==> config.mk <==
export PLATFORM = ihp-sg13g2
export DESIGN_NAME = uart_rx_oversample_flat
export DESIGN_NICKNAME = d
export VERILOG_FILES = /design/src/rtl/uart_rx_oversample_pkg.sv /design/src/rtl/uart_rx_oversample_if.sv /design/src/rtl/uart_rx_oversample_sync.sv /design/src/rtl/uart_rx_oversample.sv /design/src/flat_wrapper.sv
export SDC_FILE = /design/constraint.sdc
export NUM_CORES = 1
export LEC_CHECK = 0
export BUFFER_PORTS_ARGS = -buffer_cell sg13g2_buf_2
export CAP_MARGIN = 30
export CELL_PAD_IN_SITES_DETAIL_PLACEMENT = 0
export CELL_PAD_IN_SITES_GLOBAL_PLACEMENT = 1
export CORE_UTILIZATION = 44
export CTS_BUF_LIST = sg13g2_buf_4 sg13g2_buf_8
export CTS_CLUSTER_SIZE = 5
export DETAILED_ROUTE_END_ITERATION = 10
export PLACE_DENSITY_LB_ADDON = 0.1
export SETUP_SLACK_MARGIN = 0.02
export SKIP_LAST_GASP = 1
export SYNTH_ARGS = -nofsm -noshare
export SYNTH_HDL_FRONTEND = slang
export SYNTH_HIERARCHICAL = 1
export SYNTH_SLANG_ARGS = --single-unit
==> constraint.sdc <==
create_clock -name ct_rxclk -period 1.1 [get_ports ct_rxclk]
set_clock_uncertainty 0.1 [all_clocks]
set_input_delay 0.055 -clock ct_rxclk [delete_from_list [all_inputs] [get_ports ct_rxclk]]
set_output_delay 0.055 -clock ct_rxclk [all_outputs]
set_load 0.02 [all_outputs]
==> src/rtl/uart_rx_oversample_pkg.sv <==
// Shared types and defaults for the oversampling 8N1 UART receiver.
package uart_rx_oversample_pkg;

    typedef enum logic [1:0] {
        RX_IDLE  = 2'd0,
        RX_START = 2'd1,
        RX_DATA  = 2'd2,
        RX_STOP  = 2'd3
    } rx_state_t;

    localparam int OVS_DEFAULT       = 16;
    localparam int DATA_BITS_DEFAULT = 8;

    function automatic logic maj3(input logic [2:0] s);
        return (s[0] & s[1]) | (s[0] & s[2]) | (s[1] & s[2]);
    endfunction

endpackage

==> src/rtl/uart_rx_oversample_if.sv <==
// Receive-byte handshake between the UART receiver (master) and the RX unloader (slave).
interface uart_rx_oversample_if
    import uart_rx_oversample_pkg::*;
#(
    parameter int DATA_BITS = DATA_BITS_DEFAULT
);
    logic                 uld_rx_data;
    logic [DATA_BITS-1:0] rx_data;
    logic                 rx_empty;
    logic                 frame_err;
    logic                 overrun;

    modport master (input uld_rx_data, output rx_data, rx_empty, frame_err, overrun);
    modport slave  (output uld_rx_data, input rx_data, rx_empty, frame_err, overrun);
endinterface

==> src/rtl/uart_rx_oversample_sync.sv <==
// Two-flop synchronizer for the raw serial line plus a 3-sample majority voter.
module uart_rx_oversample_sync
    import uart_rx_oversample_pkg::*;
(
    input  logic ct_rxclk,
    input  logic reset,
    input  logic rx_in,
    output logic sync,
    output logic maj
);
    logic       sync_p0;
    logic       sync_p1;
    logic [2:0] smp_p2;

    // Idle line is high, so everything resets to ones to avoid a fake start bit.
    always_ff @(posedge ct_rxclk or negedge reset) begin
        if (!reset) begin
            sync_p0 <= 1'b1;
            sync_p1 <= 1'b1;
            smp_p2  <= 3'b111;
        end else begin
            sync_p0 <= rx_in;
            sync_p1 <= sync_p0;
            smp_p2  <= {smp_p2[1:0], sync_p1};
        end
    end

    assign sync = sync_p1;
    assign maj  = maj3(smp_p2);

endmodule

==> src/rtl/uart_rx_oversample.sv <==
// 8N1 UART receiver: start/data/stop FSM on oversampled line, one-byte holding register,
// sticky framing and overrun flags cleared by the unloader's uld_rx_data pulse.
module uart_rx_oversample
    import uart_rx_oversample_pkg::*;
#(
    parameter int OVS       = OVS_DEFAULT,
    parameter int DATA_BITS = DATA_BITS_DEFAULT
) (
    input  logic                 ct_rxclk,
    input  logic                 reset,
    input  logic                 rx_enable,
    input  logic                 rx_in,
    uart_rx_oversample_if.master bus
);
    localparam int TW = $clog2(OVS);
    localparam int BW = (DATA_BITS > 1) ? $clog2(DATA_BITS) : 1;
    localparam logic [TW-1:0] TICK_HALF = TW'(OVS / 2 - 1);
    localparam logic [TW-1:0] TICK_LAST = TW'(OVS - 1);
    localparam logic [BW-1:0] BIT_LAST  = BW'(DATA_BITS - 1);

    logic                 line;
    logic                 maj;
    rx_state_t            state, state_next;
    logic [TW-1:0]        tick_cnt, tick_next;
    logic [BW-1:0]        bit_cnt, bit_next;
    logic [DATA_BITS-1:0] shreg, shreg_next;
    logic                 armed;
    logic                 start;
    logic                 commit;
    logic                 ferr;
    logic [DATA_BITS-1:0] hold_data;
    logic                 empty;
    logic                 ferr_flag;
    logic                 ovr_flag;

    uart_rx_oversample_sync u_sync (
        .ct_rxclk (ct_rxclk),
        .reset    (reset),
        .rx_in    (rx_in),
        .sync     (line),
        .maj      (maj)
    );

    always_comb begin
        state_next = state;
        tick_next  = tick_cnt + 1'b1;
        bit_next   = bit_cnt;
        shreg_next = shreg;
        start      = 1'b0;
        commit     = 1'b0;
        ferr       = 1'b0;
        case (state)
            RX_IDLE: begin
                tick_next = '0;
                // armed blocks retriggering on a line that stayed low after a break
                if (!line && armed) begin
                    state_next = RX_START;
                    start      = 1'b1;
                end
            end
            RX_START: begin
                if (tick_cnt == TICK_HALF) begin
                    tick_next  = '0;
                    bit_next   = '0;
                    state_next = maj ? RX_IDLE : RX_DATA;
                end
            end
            RX_DATA: begin
                if (tick_cnt == TICK_LAST) begin
                    tick_next  = '0;
                    shreg_next = {maj, shreg[DATA_BITS-1:1]};
                    bit_next   = bit_cnt + 1'b1;
                    if (bit_cnt == BIT_LAST) state_next = RX_STOP;
                end
            end
            RX_STOP: begin
                if (tick_cnt == TICK_LAST) begin
                    tick_next  = '0;
                    state_next = RX_IDLE;
                    commit     = maj;
                    ferr       = !maj;
                end
            end
            default: state_next = RX_IDLE;
        endcase
        if (!rx_enable) begin
            state_next = RX_IDLE;
            tick_next  = '0;
            shreg_next = shreg;
            start      = 1'b0;
            commit     = 1'b0;
            ferr       = 1'b0;
        end
    end

    always_ff @(posedge ct_rxclk or negedge reset) begin
        if (!reset) begin
            state     <= RX_IDLE;
            tick_cnt  <= '0;
            bit_cnt   <= '0;
            shreg     <= '0;
            armed     <= 1'b1;
            hold_data <= '0;
            empty     <= 1'b1;
            ferr_flag <= 1'b0;
            ovr_flag  <= 1'b0;
        end else begin
            state    <= state_next;
            tick_cnt <= tick_next;
            bit_cnt  <= bit_next;
            shreg    <= shreg_next;
            if (start)
                armed <= 1'b0;
            else if (state == RX_IDLE && line)
                armed <= 1'b1;
            // A commit outranks a simultaneous unload: the new byte is unread.
            if (commit) begin
                hold_data <= shreg;
                empty     <= 1'b0;
            end else if (bus.uld_rx_data) begin
                empty <= 1'b1;
            end
            if (commit && !empty && !bus.uld_rx_data)
                ovr_flag <= 1'b1;
            else if (bus.uld_rx_data)
                ovr_flag <= 1'b0;
            if (ferr)
                ferr_flag <= 1'b1;
            else if (bus.uld_rx_data)
                ferr_flag <= 1'b0;
        end
    end

    assign bus.rx_data   = hold_data;
    assign bus.rx_empty  = empty;
    assign bus.frame_err = ferr_flag;
    assign bus.overrun   = ovr_flag;

endmodule
==> src/flat_wrapper.sv <==
// flat-port wrapper written by rule: the top's interface ports become plain ports
module uart_rx_oversample_flat import uart_rx_oversample_pkg::*;
#(
    parameter int OVS       = OVS_DEFAULT,
    parameter int DATA_BITS = DATA_BITS_DEFAULT
)
  (ct_rxclk, reset, rx_enable, rx_in, bus_uld_rx_data, bus_rx_data, bus_rx_empty, bus_frame_err, bus_overrun);
  uart_rx_oversample_if #(.DATA_BITS(DATA_BITS)) bus_i ();
  input  logic ct_rxclk;
  input  logic reset;
  input  logic rx_enable;
  input  logic rx_in;
  input wire logic [$bits(bus_i.uld_rx_data)-1:0] bus_uld_rx_data;
  output wire logic [$bits(bus_i.rx_data)-1:0] bus_rx_data;
  output wire logic [$bits(bus_i.rx_empty)-1:0] bus_rx_empty;
  output wire logic [$bits(bus_i.frame_err)-1:0] bus_frame_err;
  output wire logic [$bits(bus_i.overrun)-1:0] bus_overrun;
  assign bus_i.uld_rx_data = bus_uld_rx_data;
  assign bus_rx_data = bus_i.rx_data;
  assign bus_rx_empty = bus_i.rx_empty;
  assign bus_frame_err = bus_i.frame_err;
  assign bus_overrun = bus_i.overrun;
  uart_rx_oversample #(.OVS(OVS), .DATA_BITS(DATA_BITS)) u_core (.ct_rxclk(ct_rxclk), .reset(reset), .rx_enable(rx_enable), .rx_in(rx_in), .bus(bus_i));
endmodule
==> results, run 1 <==
- The final antenna-violating net count is 0.
- The post-placement setup slack is 42.5 ps.
- For this design the ratio of total power to cell area is 771 mW/mm^2.
- Setup total negative slack on the finished layout was measured at 0 ps.
- The number of DRC violations after detailed routing is 0.
- The required time reported for the critical path endpoint is 1100 ps.
- The detailed-routed wire length on Metal3 is 1.91 mm.
- Of the total power, registers draw 0.709.
- The number of hold violations in the final report came to 0.
- The via count of the first global-routing pass is 1112.
- The number of vias after detailed routing is 972.
- The most instantiated flip-flop cell in the synthesis netlist is sg13g2_dfrbpq_1.
- The x dimension of the die is 111 microns.
- In this run, distinct cell masters in the synthesized netlist total 25.
- The die footprint is 0.0124 sq mm.
- The region available for standard cell placement spans ~0.0054 sq mm.
- Overall power consumption after layout is estimated at 2.39 mW.
- The final number of setup-violating endpoints is 0.
- The part of the power in the clock network is 0.259.
- The Metal4 wire length is 10 microns.
- The count of nets after finishing is 167.
- The sink of the worst hold path is u_core/state[0]$_DFFE_PN0P_.
- The clock latency at the later pin of the worst-skew pair is about 220 ps.
- The worst reg-to-reg path cell count is 5.
- At the pin with the least slew margin, the transition time is 229 ps.
- For this run, the number of Yosys warnings is 5.
- The synthesized netlist cell count is around 110.
- The worst hold path belongs to the class in2reg.
- The number of buffers created by CTS is 9.
- Of the synthesized area, sequential elements account for 0.651.
- The largest incremental delay on the critical path is 210 ps.
- Dividing the final minimum period by the clock period gives 0.926.
- The fraction of power spent switching nets is 0.148.
- The number of buffers on the longest clock path is 2.
- The DRC violation total after the first TritonRoute iteration is 40.
- The I/O pin count is 16.
- The maximum level of the CTS H-tree is 3.
- Across the placement rows, the number of tap cells is 0.
- For this block, wires on Metal2 add up to 1.93 mm.
- For this run, the top clock speed supported by timing is 981 MHz.
- The cell-internal power is 2.03 mW.
- The number of buffers and inverters on the critical path is 1.
- The detailed-placement wirelength estimate is 2.82 mm.
- Dividing the detail-routed wire length by the instance count gives 23.2 microns.
- The first-pass detailed-route iteration total is 3.
- The source of the worst register-to-register timing path is u_core/tick_cnt[1]$_DFF_PN0_.
- Routability-driven placement finished with a final weighted congestion of 0.455.
- The beginning of the worst hold path is rx_enable.
- The maximum VDD drop is approximately 4700 uV.
- The flow ran to the end, and the final reports show no timing, DRC or antenna violations.
- TritonCTS built the clock tree.
- The minimum setup slack among reg-to-reg paths is 80 ps.
- In this run the critical register-to-register path is captured at u_core/state[0]$_DFFE_PN0P_.
- The max-slew violation count is 0.
- In the routed layout, each cell is associated on average with a via count of between 5 and 6.
- The critical path goes through nand4_1 -> buf_2 -> nor2_1 -> a221oi_1 -> nor2b_1.
- The type of destination of the critical path is a flip-flop.
- Entering global routing, the biggest net connects 9 pins.
- Counting flops and latches in the post-synthesis netlist gives 34.
- Counting every net in the synthesized netlist gives 119.
- Counting every sink on the clock net gives 34.
- Clock-pin slew was measured on the worst setup and hold paths at ~40 ps.
- The port buffer count is 15.
- The share of total power dissipated in combinational logic is 0.032.
- After global routing the overflow that remains totals 0.
- The critical path's slowest cell is sg13g2_dfrbpq_2.
- After detailed routing, the total wire length is slightly below 4 mm.
- The first global-routing pass estimated 6.54 mm of wire.
- The worst relative slew slack is 0.909.
- The number of stages on the worst hold path is 3.
- Of all nets on the critical path, the largest fanout is 5.
- In the final layout, the share of cells above drive strength 1 is 0.223.
- The mapped netlist covers 0.00256 sq mm.
- For this configuration, the core starts out at a cell density of 0.470.
- The number of max-fanout violations in the final report is 0.
- The number of max-cap violations is 0.
- The critical path is of the reg2reg type.
- Across all setup checks in the final design, the least slack found is 80.9 ps.
- The initialized floorplan defines 19 standard-cell rows.
- Each instance of the synthesized netlist takes up on average about 22 sq um.
- The number of antenna violations at the first check in global routing was 0.
- Across every metal layer, demand over resource in global routing totals 0.0499.
- The repair_antennas step left the layout with diodes totalling 0.
- The die span in y is ~110 microns.
- Data on the critical path arrives at its endpoint at 1020 ps.
- Summed over all nets, the switching power comes to 0.353 mW.
- The root buffer selected by CTS is sg13g2_buf_4.
- In this run the static leakage power is 166 nW.
- Relative to the synthesized area, the layout overhead comes to 21.1%.
- Among cell families on the critical path, the largest total delay comes from simple AND/OR/NAND/NOR gates.
- Setup repair after global routing could not meet its margin everywhere.
- The worst path in the final design needs a cycle of 1020 ps, including I/O delays and setup.
- STA classifies the critical path startpoint as a flip-flop.
-- cells in the final DEF (no fill, tap or decap) --
cell type             count
sg13g2_nor2_1             7
sg13g2_or3_1              1
sg13g2_buf_1             16
sg13g2_buf_2             19
sg13g2_nand4_1            3
sg13g2_a21oi_1            4
sg13g2_a21o_1             1
sg13g2_buf_8              1
sg13g2_dfrbpq_2           5
sg13g2_dlygate4sd3_1      4
sg13g2_dfrbpq_1          29
sg13g2_mux2_1            16
sg13g2_and4_1             1
sg13g2_nand3b_1           1
sg13g2_a22oi_1            1
sg13g2_nor2b_1            1
sg13g2_nor3_2             3
sg13g2_nand2b_1           1
sg13g2_xor2_1             1
sg13g2_and2_1             1
sg13g2_buf_4              9
sg13g2_nor3_1             1
sg13g2_nand2_1            4
sg13g2_nand3_1            5
sg13g2_xnor2_1            5
sg13g2_a221oi_1           1
sg13g2_and3_1             1
sg13g2_o21ai_1           10
sg13g2_inv_1             14
-- Yosys cell counts, drive strengths merged, types with 3 or more instances --
cell type,number,area share
buf,3,0.0099
mux2,16,0.11
a21oi,4,0.014
o21ai,10,0.035
nand2,4,0.011
xnor2,5,0.028
inv,8,0.017
nor2,7,0.020
nand4,3,0.013
nor3,4,0.017
dfrbpq,34,0.65
nand3,5,0.018
-- power groups by stage --
stage	combinational, mW	clock, mW	sequential (mW)
floorplan	0.0247	0	1.71
global placement	0.0645	0	1.71
detailed placement	0.0662	0	1.71
CTS	0.0751	0.629	1.69
global route	0.0852	0.693	1.69
finish	0.0760	0.618	1.69
-- worst register-to-register path, stage delays in order (launching register included) --
cell and delay (ps):
sg13g2_dfrbpq_2 210, sg13g2_nand4_1 160, sg13g2_buf_2 140, sg13g2_nor2_1 110, sg13g2_a221oi_1 120, sg13g2_nor2b_1 60
-- stage by stage --
stage	std cells	util	cell area, sq um	hold slack, ps
global route	166	0.569	3100	17.9
global placement	145	0.520	2830	66.7
floorplan	114	-	2570	5.84
CTS	164	0.562	3060	23.2
finish	166	0.569	3100	19.4
detailed placement	145	0.520	2830	64.0
-- state kept, by name, indices dropped and copies added, names as in the netlist, 2 cells and up --
register              cells
u_core/u_sync/smp_p2      3
u_core/state              2
u_core/shreg              8
u_core/bit_cnt            3
u_core/bus.rx_data        8
u_core/tick_cnt           4
-- worst max-delay path by stage --
stage | start | to | slack, ps | cells after the start
floorplan | u_core/tick_cnt[0]$_DFF_PN0_ | u_core/shreg[7]$_DFFE_PN0P_ | -30 | 3
global placement | u_core/tick_cnt[3]$_DFF_PN0_ | u_core/bus.rx_data[4]$_DFFE_PN0P_ | 60 | 4
detailed placement | u_core/tick_cnt[3]$_DFF_PN0_ | u_core/bus.rx_data[3]$_DFFE_PN0P_ | 40 | 4
CTS | u_core/u_sync/smp_p2[1]$_DFF_PN1_ | u_core/bus.rx_data[3]$_DFFE_PN0P_ | 20 | 5
global route | u_core/u_sync/smp_p2[1]$_DFF_PN1_ | u_core/bus.rx_data[4]$_DFFE_PN0P_ | 4 | 5
finish | u_core/tick_cnt[1]$_DFF_PN0_ | u_core/state[0]$_DFFE_PN0P_ | 80 | 5
-- routing by layer --
metal,part of all wire,global-route usage
Metal3,0.50,0.0836
Metal5,0,0
Metal2,0.50,0.120
Metal4,0.0026,0
-- cells by family (layout without fill, tap and decap cells) --
group	after synthesis	count (layout)	synth area share
compound gates	17	17	0.0645
xor+xnor	6	6	0.0340
buf+inv	11	63	0.0270
flops	34	34	0.651
mux	16	16	0.113
simple gates	30	30	0.110
-- area by class of cell --
cell class                 instances  area (sq um)
sequential                        34          1670
multi-input combinational         69           838
fill                             279          2350
inverter                           8          43.5
clock buffer                       9           131
clock inverter                     6          32.7
timing repair buffer              40           377
-- timing repair --
item | 4_1_cts | 5_1_grt
hold buffers | 4 | 0
setup endpoints to repair | 0 | 13
setup buffers | 0 | 2
gates resized for setup | 0 | 6
hold endpoints to repair | 6 | 0
Note: power is estimated with default switching activity, not from simulation.
==> run 2, diff against run 1 <==
--- a/config.mk
+++ b/config.mk
@@ -13,7 +13,7 @@
 export CTS_BUF_LIST = sg13g2_buf_4 sg13g2_buf_8
 export CTS_CLUSTER_SIZE = 5
 export DETAILED_ROUTE_END_ITERATION = 10
-export PLACE_DENSITY_LB_ADDON = 0.1
+export PLACE_DENSITY = 0.79
 export SETUP_SLACK_MARGIN = 0.02
 export SKIP_LAST_GASP = 1
 export SYNTH_ARGS = -nofsm -noshare
==> run 2 against run 1 <==
Effect of this change: total power decreased by 0.48%; non-clock buffer count decreased by 2; sequential power about the same; wire length decreased by 3.5%; utilization increased by 0.13 points; cell area increased by 0.23%; critical path type unchanged.
==> results, run 2 (synthesized netlist as in run 1, its figures left out) <==
- The total routed wire length on the Metal2 layer is approximately 2.1 mm.
- For this block, the routed nets add up to 3.71 mm of wire.
- The path with the worst hold slack has its endpoint at u_core/bus.frame_err$_DFFE_PN0P_.
- The port buffer count is 15.
- Across the run, the number of max-cap violations was 0.
- The utilization of the core after routing is 0.570.
- The final layout contains between 150 and 200 nets.
- The number of clock sinks is 34.
- The effective utilization at floorplan is 0.470.
- The worst relative slew slack is 0.904.
- After floorplanning, the core was divided into 19 placement rows.
- The relative area change from synthesis to final layout is 21.3%.
- The flow ran to the end, and the final reports show no timing, DRC or antenna violations.
- The via count of the first global-routing pass is between 1000 and 1500.
- The via-per-instance ratio is 5.84.
- Across the VDD grid, the largest voltage drop is between 7000 and 8000 uV.
- Setup repair after global routing could not meet its margin everywhere.
- The critical path is of the reg2reg type.
- For the pin with the worst max-slew slack, the measured transition is 240 ps.
- STA classifies the critical path startpoint as a flip-flop.
- Counting along the longest clock path gives a buffer depth of 2.
- The x dimension of the die is between 100 and 150 microns.
- For this block, the initial DRC count from the detailed router was 89.
- The number of hold violations in the final report is 0.
- The static power due to leakage is between 150 and 200 nW.
- The number of cells on the worst reg-to-reg path is 5.
- The number of antenna violations at the first check in global routing is 0.
- The number of buffers created by CTS is 9.
- The endpoint identified for the worst register-to-register timing path is u_core/shreg[7]$_DFFE_PN0P_.
- The clock latency at the later pin of the worst-skew pair is between 200 and 250 ps.
- CTS built an H-tree with a depth of 3.
- After detailed routing, the Metal3 layer carries 1.64 mm of wire.
- The clock period could shrink to 1020 ps.
- The commonest non-fill, non-tap cell in the layout is sg13g2_dfrbpq_1.
- The final antenna-violating net count is 0.
- In this run the standard cell core region covers ~0.0054 sq mm.
- The first-pass detailed-route iteration total is 2.
- Global routing finished with a remaining overflow of 0.
- Setup violations remaining at the end of the flow were counted as 0.
- The maximum fanout encountered on the critical timing path is 8.
- In the final layout, the share of cells above drive strength 1 is 0.242.
- Summed over all nets, wire length on Metal4 after detailed routing comes to about 5 microns.
- Entering global routing, the biggest net connects 9 pins.
- 16 I/O pins were placed.
- In this run the most critical hold path is launched from rx_enable.
- In the routed design, unresolved DRC markers number 0.
- The total inserted antenna cells is 0.
- Timing would allow up to 978 MHz.
- The clock-pin slew on the worst setup and hold paths is approximately 40 ps.
- In this run the register-to-register setup slack is 80 ps.
- TritonCTS built the clock tree.
- The mean routed wirelength per cell is 22.5 microns.
- The required time reported for the critical path endpoint is 1110 ps.
- At the end of routability-driven placement, the weighted congestion stood at around 0.45.
- STA classifies the critical path endpoint as a flip-flop.
- The root buffer selected by CTS is sg13g2_buf_4.
- The worst register-to-register path begins at u_core/tick_cnt[3]$_DFF_PN0_.
- The worst hold margin is 39.3 ps.
- Measured along the y axis, the die boundary spans 111 microns.
- In the finished design, the share of the clock period the worst path needs comes to 0.930.
- The die covers between 0.01 and 0.015 sq mm.
- The total number of tap cells is 0.
- The overall fraction of global-route tracks in use is 0.0476.
- The number of stages on the worst hold path is 4.
- The max-slew violation count came to 0.
- After legalization and detailed placement, the total HPWL measured between 2 and 3 mm.
- Data on the critical path arrives at its endpoint at 1030 ps.
- Leaving out fill and tap cells, the most frequent cells in the layout are 29 x sg13g2_dfrbpq_1, 20 x sg13g2_buf_2, 16 x sg13g2_mux2_1, 14 x sg13g2_inv_1, 11 x sg13g2_buf_1.
- Dividing total power by cell area gives a power density of approximately 770 mW/mm^2.
- The kind of path behind the tightest hold check is in2reg.
- The number of max-fanout violations in the final report came to 0.
- The number of vias after detailed routing is 963.
- The global-route wire length before repair is roughly 6.3 mm.
-- run 2: metal layers --
layer	share of wire	vias to the layer above	GRT usage
Metal3	0.44	2	0.0751
Metal5	0	-	0
Metal4	0.0013	0	0
Metal1	-	526	-
Metal2	0.56	435	0.121
-- run 2: layout make-up --
| class | count | area [sq um] |
|---|---|---|
| clock buffer | 9 | 131 |
| clock inverter | 7 | 38.1 |
| fill | 293 | 2340 |
| inverter | 8 | 45.4 |
| multi-input combinational | 69 | 835 |
| sequential | 34 | 1670 |
| timing repair buffer | 38 | 381 |
-- run 2: critical path, cell delays in order, from the launching register on --
cell             delay, ps
sg13g2_dfrbpq_2        210
sg13g2_nand4_1         140
sg13g2_buf_1           100
sg13g2_nor3_2           90
sg13g2_buf_8           110
sg13g2_mux2_1          160
-- run 2: worst max-delay path by stage --
stage          slack (ps)                           endpoint                          from
5_1_grt                10        u_core/shreg[7]$_DFFE_PN0P_  u_core/tick_cnt[3]$_DFF_PN0_
3_3_place_gp           80      u_core/bit_cnt[2]$_DFFE_PN0P_  u_core/tick_cnt[0]$_DFF_PN0_
2_1_floorplan         -30        u_core/shreg[7]$_DFFE_PN0P_  u_core/tick_cnt[0]$_DFF_PN0_
3_5_place_dp           40      u_core/bit_cnt[2]$_DFFE_PN0P_  u_core/tick_cnt[0]$_DFF_PN0_
6_report               80        u_core/shreg[7]$_DFFE_PN0P_  u_core/tick_cnt[3]$_DFF_PN0_
4_1_cts                40  u_core/bus.rx_data[1]$_DFFE_PN0P_  u_core/tick_cnt[3]$_DFF_PN0_
-- run 2: where the power goes --
part | internal [mW] | switching [mW]
logic | 0.0325 | 0.0415
registers | 1.69 | 0.00810
clock network | 0.318 | 0.288
-- run 2: metrics by stage --
step | setup TNS [ps] | std cells | total power, mW | setup slack [ps] | area, sq um
after global routing | 0 | 165 | 2.46 | 13.0 | 3100
after detailed placement | 0 | 141 | 1.78 | 43.8 | 2810
after floorplan | -258 | 114 | 1.74 | -32.5 | 2570
after global placement | 0 | 141 | 1.77 | 77.8 | 2810
final | 0 | 165 | 2.38 | 77.1 | 3100
after CTS | 0 | 162 | 2.40 | 39.9 | 3060
-- run 2: timing repair --
action / CTS / global route
endpoints found under the hold margin: 14 / 0
endpoints found under the setup margin: 0 / 17
gates resized for setup: 0 / 7
hold buffers: 5 / 0
setup buffers: 0 / 3
==> run 3, diff against run 2 <==
--- a/config.mk
+++ b/config.mk
@@ -5,15 +5,18 @@
 export SDC_FILE = /design/constraint.sdc
 export NUM_CORES = 1
 export LEC_CHECK = 0
+export ABC_AREA = 1
 export BUFFER_PORTS_ARGS = -buffer_cell sg13g2_buf_2
 export CAP_MARGIN = 30
-export CELL_PAD_IN_SITES_DETAIL_PLACEMENT = 0
-export CELL_PAD_IN_SITES_GLOBAL_PLACEMENT = 1
-export CORE_UTILIZATION = 44
+export CELL_PAD_IN_SITES_DETAIL_PLACEMENT = 1
+export CELL_PAD_IN_SITES_GLOBAL_PLACEMENT = 2
+export CORE_ASPECT_RATIO = 0.6
+export CORE_UTILIZATION = 36
 export CTS_BUF_LIST = sg13g2_buf_4 sg13g2_buf_8
 export CTS_CLUSTER_SIZE = 5
 export DETAILED_ROUTE_END_ITERATION = 10
 export PLACE_DENSITY = 0.79
+export RECOVER_POWER = 50
 export SETUP_SLACK_MARGIN = 0.02
 export SKIP_LAST_GASP = 1
 export SYNTH_ARGS = -nofsm -noshare
==> run 3 against run 2 <==
Effect of this change: total power up 12%; register-to-register slack got worse by 70 ps; critical path depth is 3 higher; utilization fell by 11 points; largest power group unchanged; critical path type unchanged; combinational power grew to 3.6 times the previous value; sequential power is 5% higher; critical endpoint is now u_core/bus.rx_data[1]$_DFFE_PN0P_.
==> results, run 3 <==
- The flow ran to the end, and the final reports show no timing, DRC or antenna violations.
- In the final layout, the share of cells above drive strength 1 is 0.211.
- Leaving out fill and tap cells, the most frequent cell in the layout is sg13g2_buf_1.
- The number of vias after detailed routing is between 1000 and 1500.
- Cell internal power was estimated by the tool at 2.17 mW.
- The analysis attributes to net switching a power of 0.496 mW.
- The main combinational cell family by area after synthesis is simple AND/OR/NAND/NOR gates.
- TritonCTS built the clock tree.
- For this run, design rule violations remaining after detail routing come to 0.
- The multi-input combinational cells in the finished layout cover a total of approximately 840 sq um.
- The total routed wire length on the Metal2 layer is 2.67 mm.
- The static power due to leakage is 236 nW.
- Of the total power, the share spent switching nets is 0.186.
- Once layout is done, the placed cells without fillers occupy approximately 0.0032 sq mm.
- The die covers 0.0148 sq mm.
- After technology mapping, the gate count stands at 151.
- The first-pass detailed-route iteration total is 4.
- The max-slew violation count is 0.
- The share of the yosys chip area belonging to registers is 0.628.
- The average footprint of a synthesized cell is 17.6 sq um.
- The number of nets handed over by synthesis was 156.
- The required time reported for the critical path endpoint is 1080 ps.
- The final wirelength is between 4 and 5 mm.
- Of the total power, registers draw 0.669.
- The number of distinct library cell variants in the gate-level netlist after synthesis is 18.
- The total overflow left after global routing is 0.
- The final sum of negative setup slack is 0 ps.
- The number of cells in the design after placement is 178.
- The synthesis-stage register bit count is 34.
- The clock net in this run drives a total of 34 sinks.
- The detailed-routed wire length on Metal3 is 2.10 mm.
- Routability-driven placement finished with a final weighted congestion of ~0.45.
- In this run the power density over the cells is 824 mW/mm^2.
- The portion of the clock cycle consumed by the worst path in the final layout is 0.995.
- In the final layout, flip-flops and latches occupy 0.00168 sq mm.
- The share of total power in combinational logic is 0.099.
- The Metal4 wire length is roughly 5 microns.
- Fill cells in the final layout number between 400 and 500.
- Of all nets on the critical path, the largest fanout is 7.
- The overall fraction of global-route tracks in use is 0.0463.
- The maximum level of the CTS H-tree is 3.
- The worst relative slew slack is 0.910.
- After synthesis, the most frequently instantiated cells are 34 x sg13g2_dfrbpq_1, 31 x sg13g2_nand2_1, 22 x sg13g2_inv_1.
- The number of buffers created by CTS is 9.
- The start-to-end type of the worst setup path is reg2reg.
- Once detail routing completed, the nets flagged for antenna violations numbered 0.
- The pin count of the biggest net entering global routing is 9.
- STA classifies the critical path endpoint as a flip-flop.
- The number of hold violations in the final report is 0.
- The total of warnings raised by yosys is 5.
- The most instantiated flip-flop cell in the synthesis netlist is sg13g2_dfrbpq_1.
- The DRC violation total after the first TritonRoute iteration is 46.
- Max-cap violations in this run came to 0.
- The post-synthesis compound-gate area fraction was 0.104.
- The number of antenna violations at the first check in global routing is 0.
- Among all cell types in the netlist, the one instantiated most often is sg13g2_dfrbpq_1.
- The clock period could shrink to 1090 ps.
- For this run, the post-layout net count is 210.
- The effective utilization at floorplan is 0.374.
- The kind of path behind the tightest hold check is reg2reg.
- Of the post-synthesis cell area, the dominant cell type holds 0.628.
- The longest clock path from root to sink contains 2 buffers.
- Derived from the worst setup path, the maximum achievable clock frequency is 914 MHz.
- The count of cells in the finished layout, fillers not included, comes to 209.
- The detailed-placement wirelength estimate is 3.37 mm.
- The via-per-instance ratio is 5.55.
- Measured along the y axis, the die boundary spans 101 microns.
- The mux cell area share after synthesis is 0.00753.
- The floorplan step set the die width to around 150 microns.
- Of the total power, the clock network draws 0.232.
- The pin slew with the least headroom to its limit is 226 ps.
- Of the total synthesized cell area, the portion taken by AND, OR, NAND and NOR gates is 0.187.
- The port buffer count is 15.
- The clock latency at the later pin of the worst-skew pair is 220 ps.
- Across the VDD grid, the largest voltage drop is 6750 uV.
- Setup repair after global routing could not meet its margin everywhere.
- The flow inserted 0 tap cells.
- The area inside the core boundary is 0.00709 sq mm.
- The total inserted antenna cells is 0.
- The final number of setup-violating endpoints is 0.
- After synthesis, the cell types taking the most area are sg13g2_dfrbpq_1 63%, sg13g2_nand2_1 8.5%, sg13g2_o21ai_1 6.8%, sg13g2_inv_1 4.5%, sg13g2_a21oi_1 3.1%.
- Summing all placed instances gives a cell area of about 0.0029 sq mm.
- The number of max-fanout violations in the final report came to 0.
- The number of cell rows is 17.
- The worst hold margin is approximately 100 ps.
- Clock tree synthesis selected as its root buffer the cell sg13g2_buf_4.
- During I/O placement, the number of pins put on the boundary was 16.
- STA classifies the critical path startpoint as a flip-flop.
- Clock-pin slew was measured on the worst setup and hold paths at 40 ps.
- The cell area after synthesis is 0.00265 sq mm.
- The via count of the first global-routing pass is 1311.
- From synthesis to final layout, the design area changed by 22.2%.
- Of the total synthesized cell area, the portion taken by XOR and XNOR cells is 0.
- The global-route wire length before repair is 7.75 mm.
- The cell type with the highest aggregate area in the netlist is sg13g2_dfrbpq_1.
- The endpoint arrival time on the critical path is 1070 ps.
- After detailed routing, the average wire length per cell comes to 22.8 microns.
- In the layout the commonest cells are 30 x sg13g2_buf_1, 28 x sg13g2_dfrbpq_1, 27 x sg13g2_inv_1, 26 x sg13g2_nand2_1, 20 x sg13g2_o21ai_1.
[run 3: changes by cell type after synthesis, sizes merged, moves of 3 or more]
cell	change
a21oi	+5
inv	+14
mux2	-15
nand2	+30
nand4	-3
nor2	+3
o21ai	+10
xnor2	-5
[run 3: power groups by stage]
stage,Sequential (mW),Clock [mW],Combinational [mW]
final,1.79,0.620,0.263
after global routing,1.79,0.691,0.303
after CTS,1.78,0.636,0.218
after detailed placement,1.80,0,0.202
after global placement,1.80,0,0.198
after floorplan,1.79,0,0.131
[run 3: final timing paths]
path,from,endpoint,slack [ps],depth (start not counted)
setup / recovery,u_core/u_sync/smp_p2[1]$_DFF_PN1_,u_core/bus.rx_data[1]$_DFFE_PN0P_,6,8
hold / removal,u_core/u_sync/sync_p0$_DFF_PN1_,u_core/u_sync/sync$_DFF_PN1_,100,0
setup reg to reg,u_core/u_sync/smp_p2[1]$_DFF_PN1_,u_core/bus.rx_data[1]$_DFFE_PN0P_,6,8
hold reg to reg,u_core/u_sync/sync_p0$_DFF_PN1_,u_core/u_sync/sync$_DFF_PN1_,100,0
max in group asynchronous,reset,u_core/u_sync/sync_p0$_DFF_PN1_,90,4
min in group asynchronous,reset,u_core/bus.rx_data[0]$_DFFE_PN0P_,270,2
[run 3: cell type report]
class / instances / area share
sequential: 34 / 0.517
multi-input combinational: 92 / 0.259
timing repair buffer: 46 / 0.136
clock buffer: 9 / 0.0403
inverter: 22 / 0.0375
clock inverter: 6 / 0.0101
[run 3: metrics by stage]
step	total power [mW]	setup slack [ps]	utilization
global route	2.79	-70.6	0.457
floorplan	1.92	94.5	-
finish	2.67	5.63	0.457
detailed placement	2.00	-8.99	0.402
global placement	1.99	31.8	0.402
CTS	2.63	10.2	0.440
[run 3: routing by layer]
metal   track usage  vias up  part of all wire
Metal1            -      621                 -
Metal2        0.118      534              0.56
Metal3       0.0730        4              0.44
Metal4            0        0            0.0010
Metal5            0        -                 0
[run 3: cells by family (layout without fill, tap and decap cells)]
group                  Yosys count  in the layout
AND/OR/NAND/NOR                 61             61
AO/OA/AOI/OAI                   30             30
buffers and inverters           25             83
flip-flops                      34             34
multiplexers                     1              1
[run 3: critical path, cell delays in order (launching register included)]
cell             delay [ps]
sg13g2_dfrbpq_1         190
sg13g2_or2_1            120
sg13g2_nand2_2           50
sg13g2_nand2_1           50
sg13g2_inv_1             40
sg13g2_nand3_1           90
sg13g2_buf_4            120
sg13g2_buf_2             90
sg13g2_o21ai_1          110
[run 3: timing repair]
action	CTS	global route
hold endpoints to repair	11	0
endpoints found under the setup margin	8	22
gates resized for setup	3	25
setup buffers	5	7
hold buffers	4	0
pin swaps	3	5
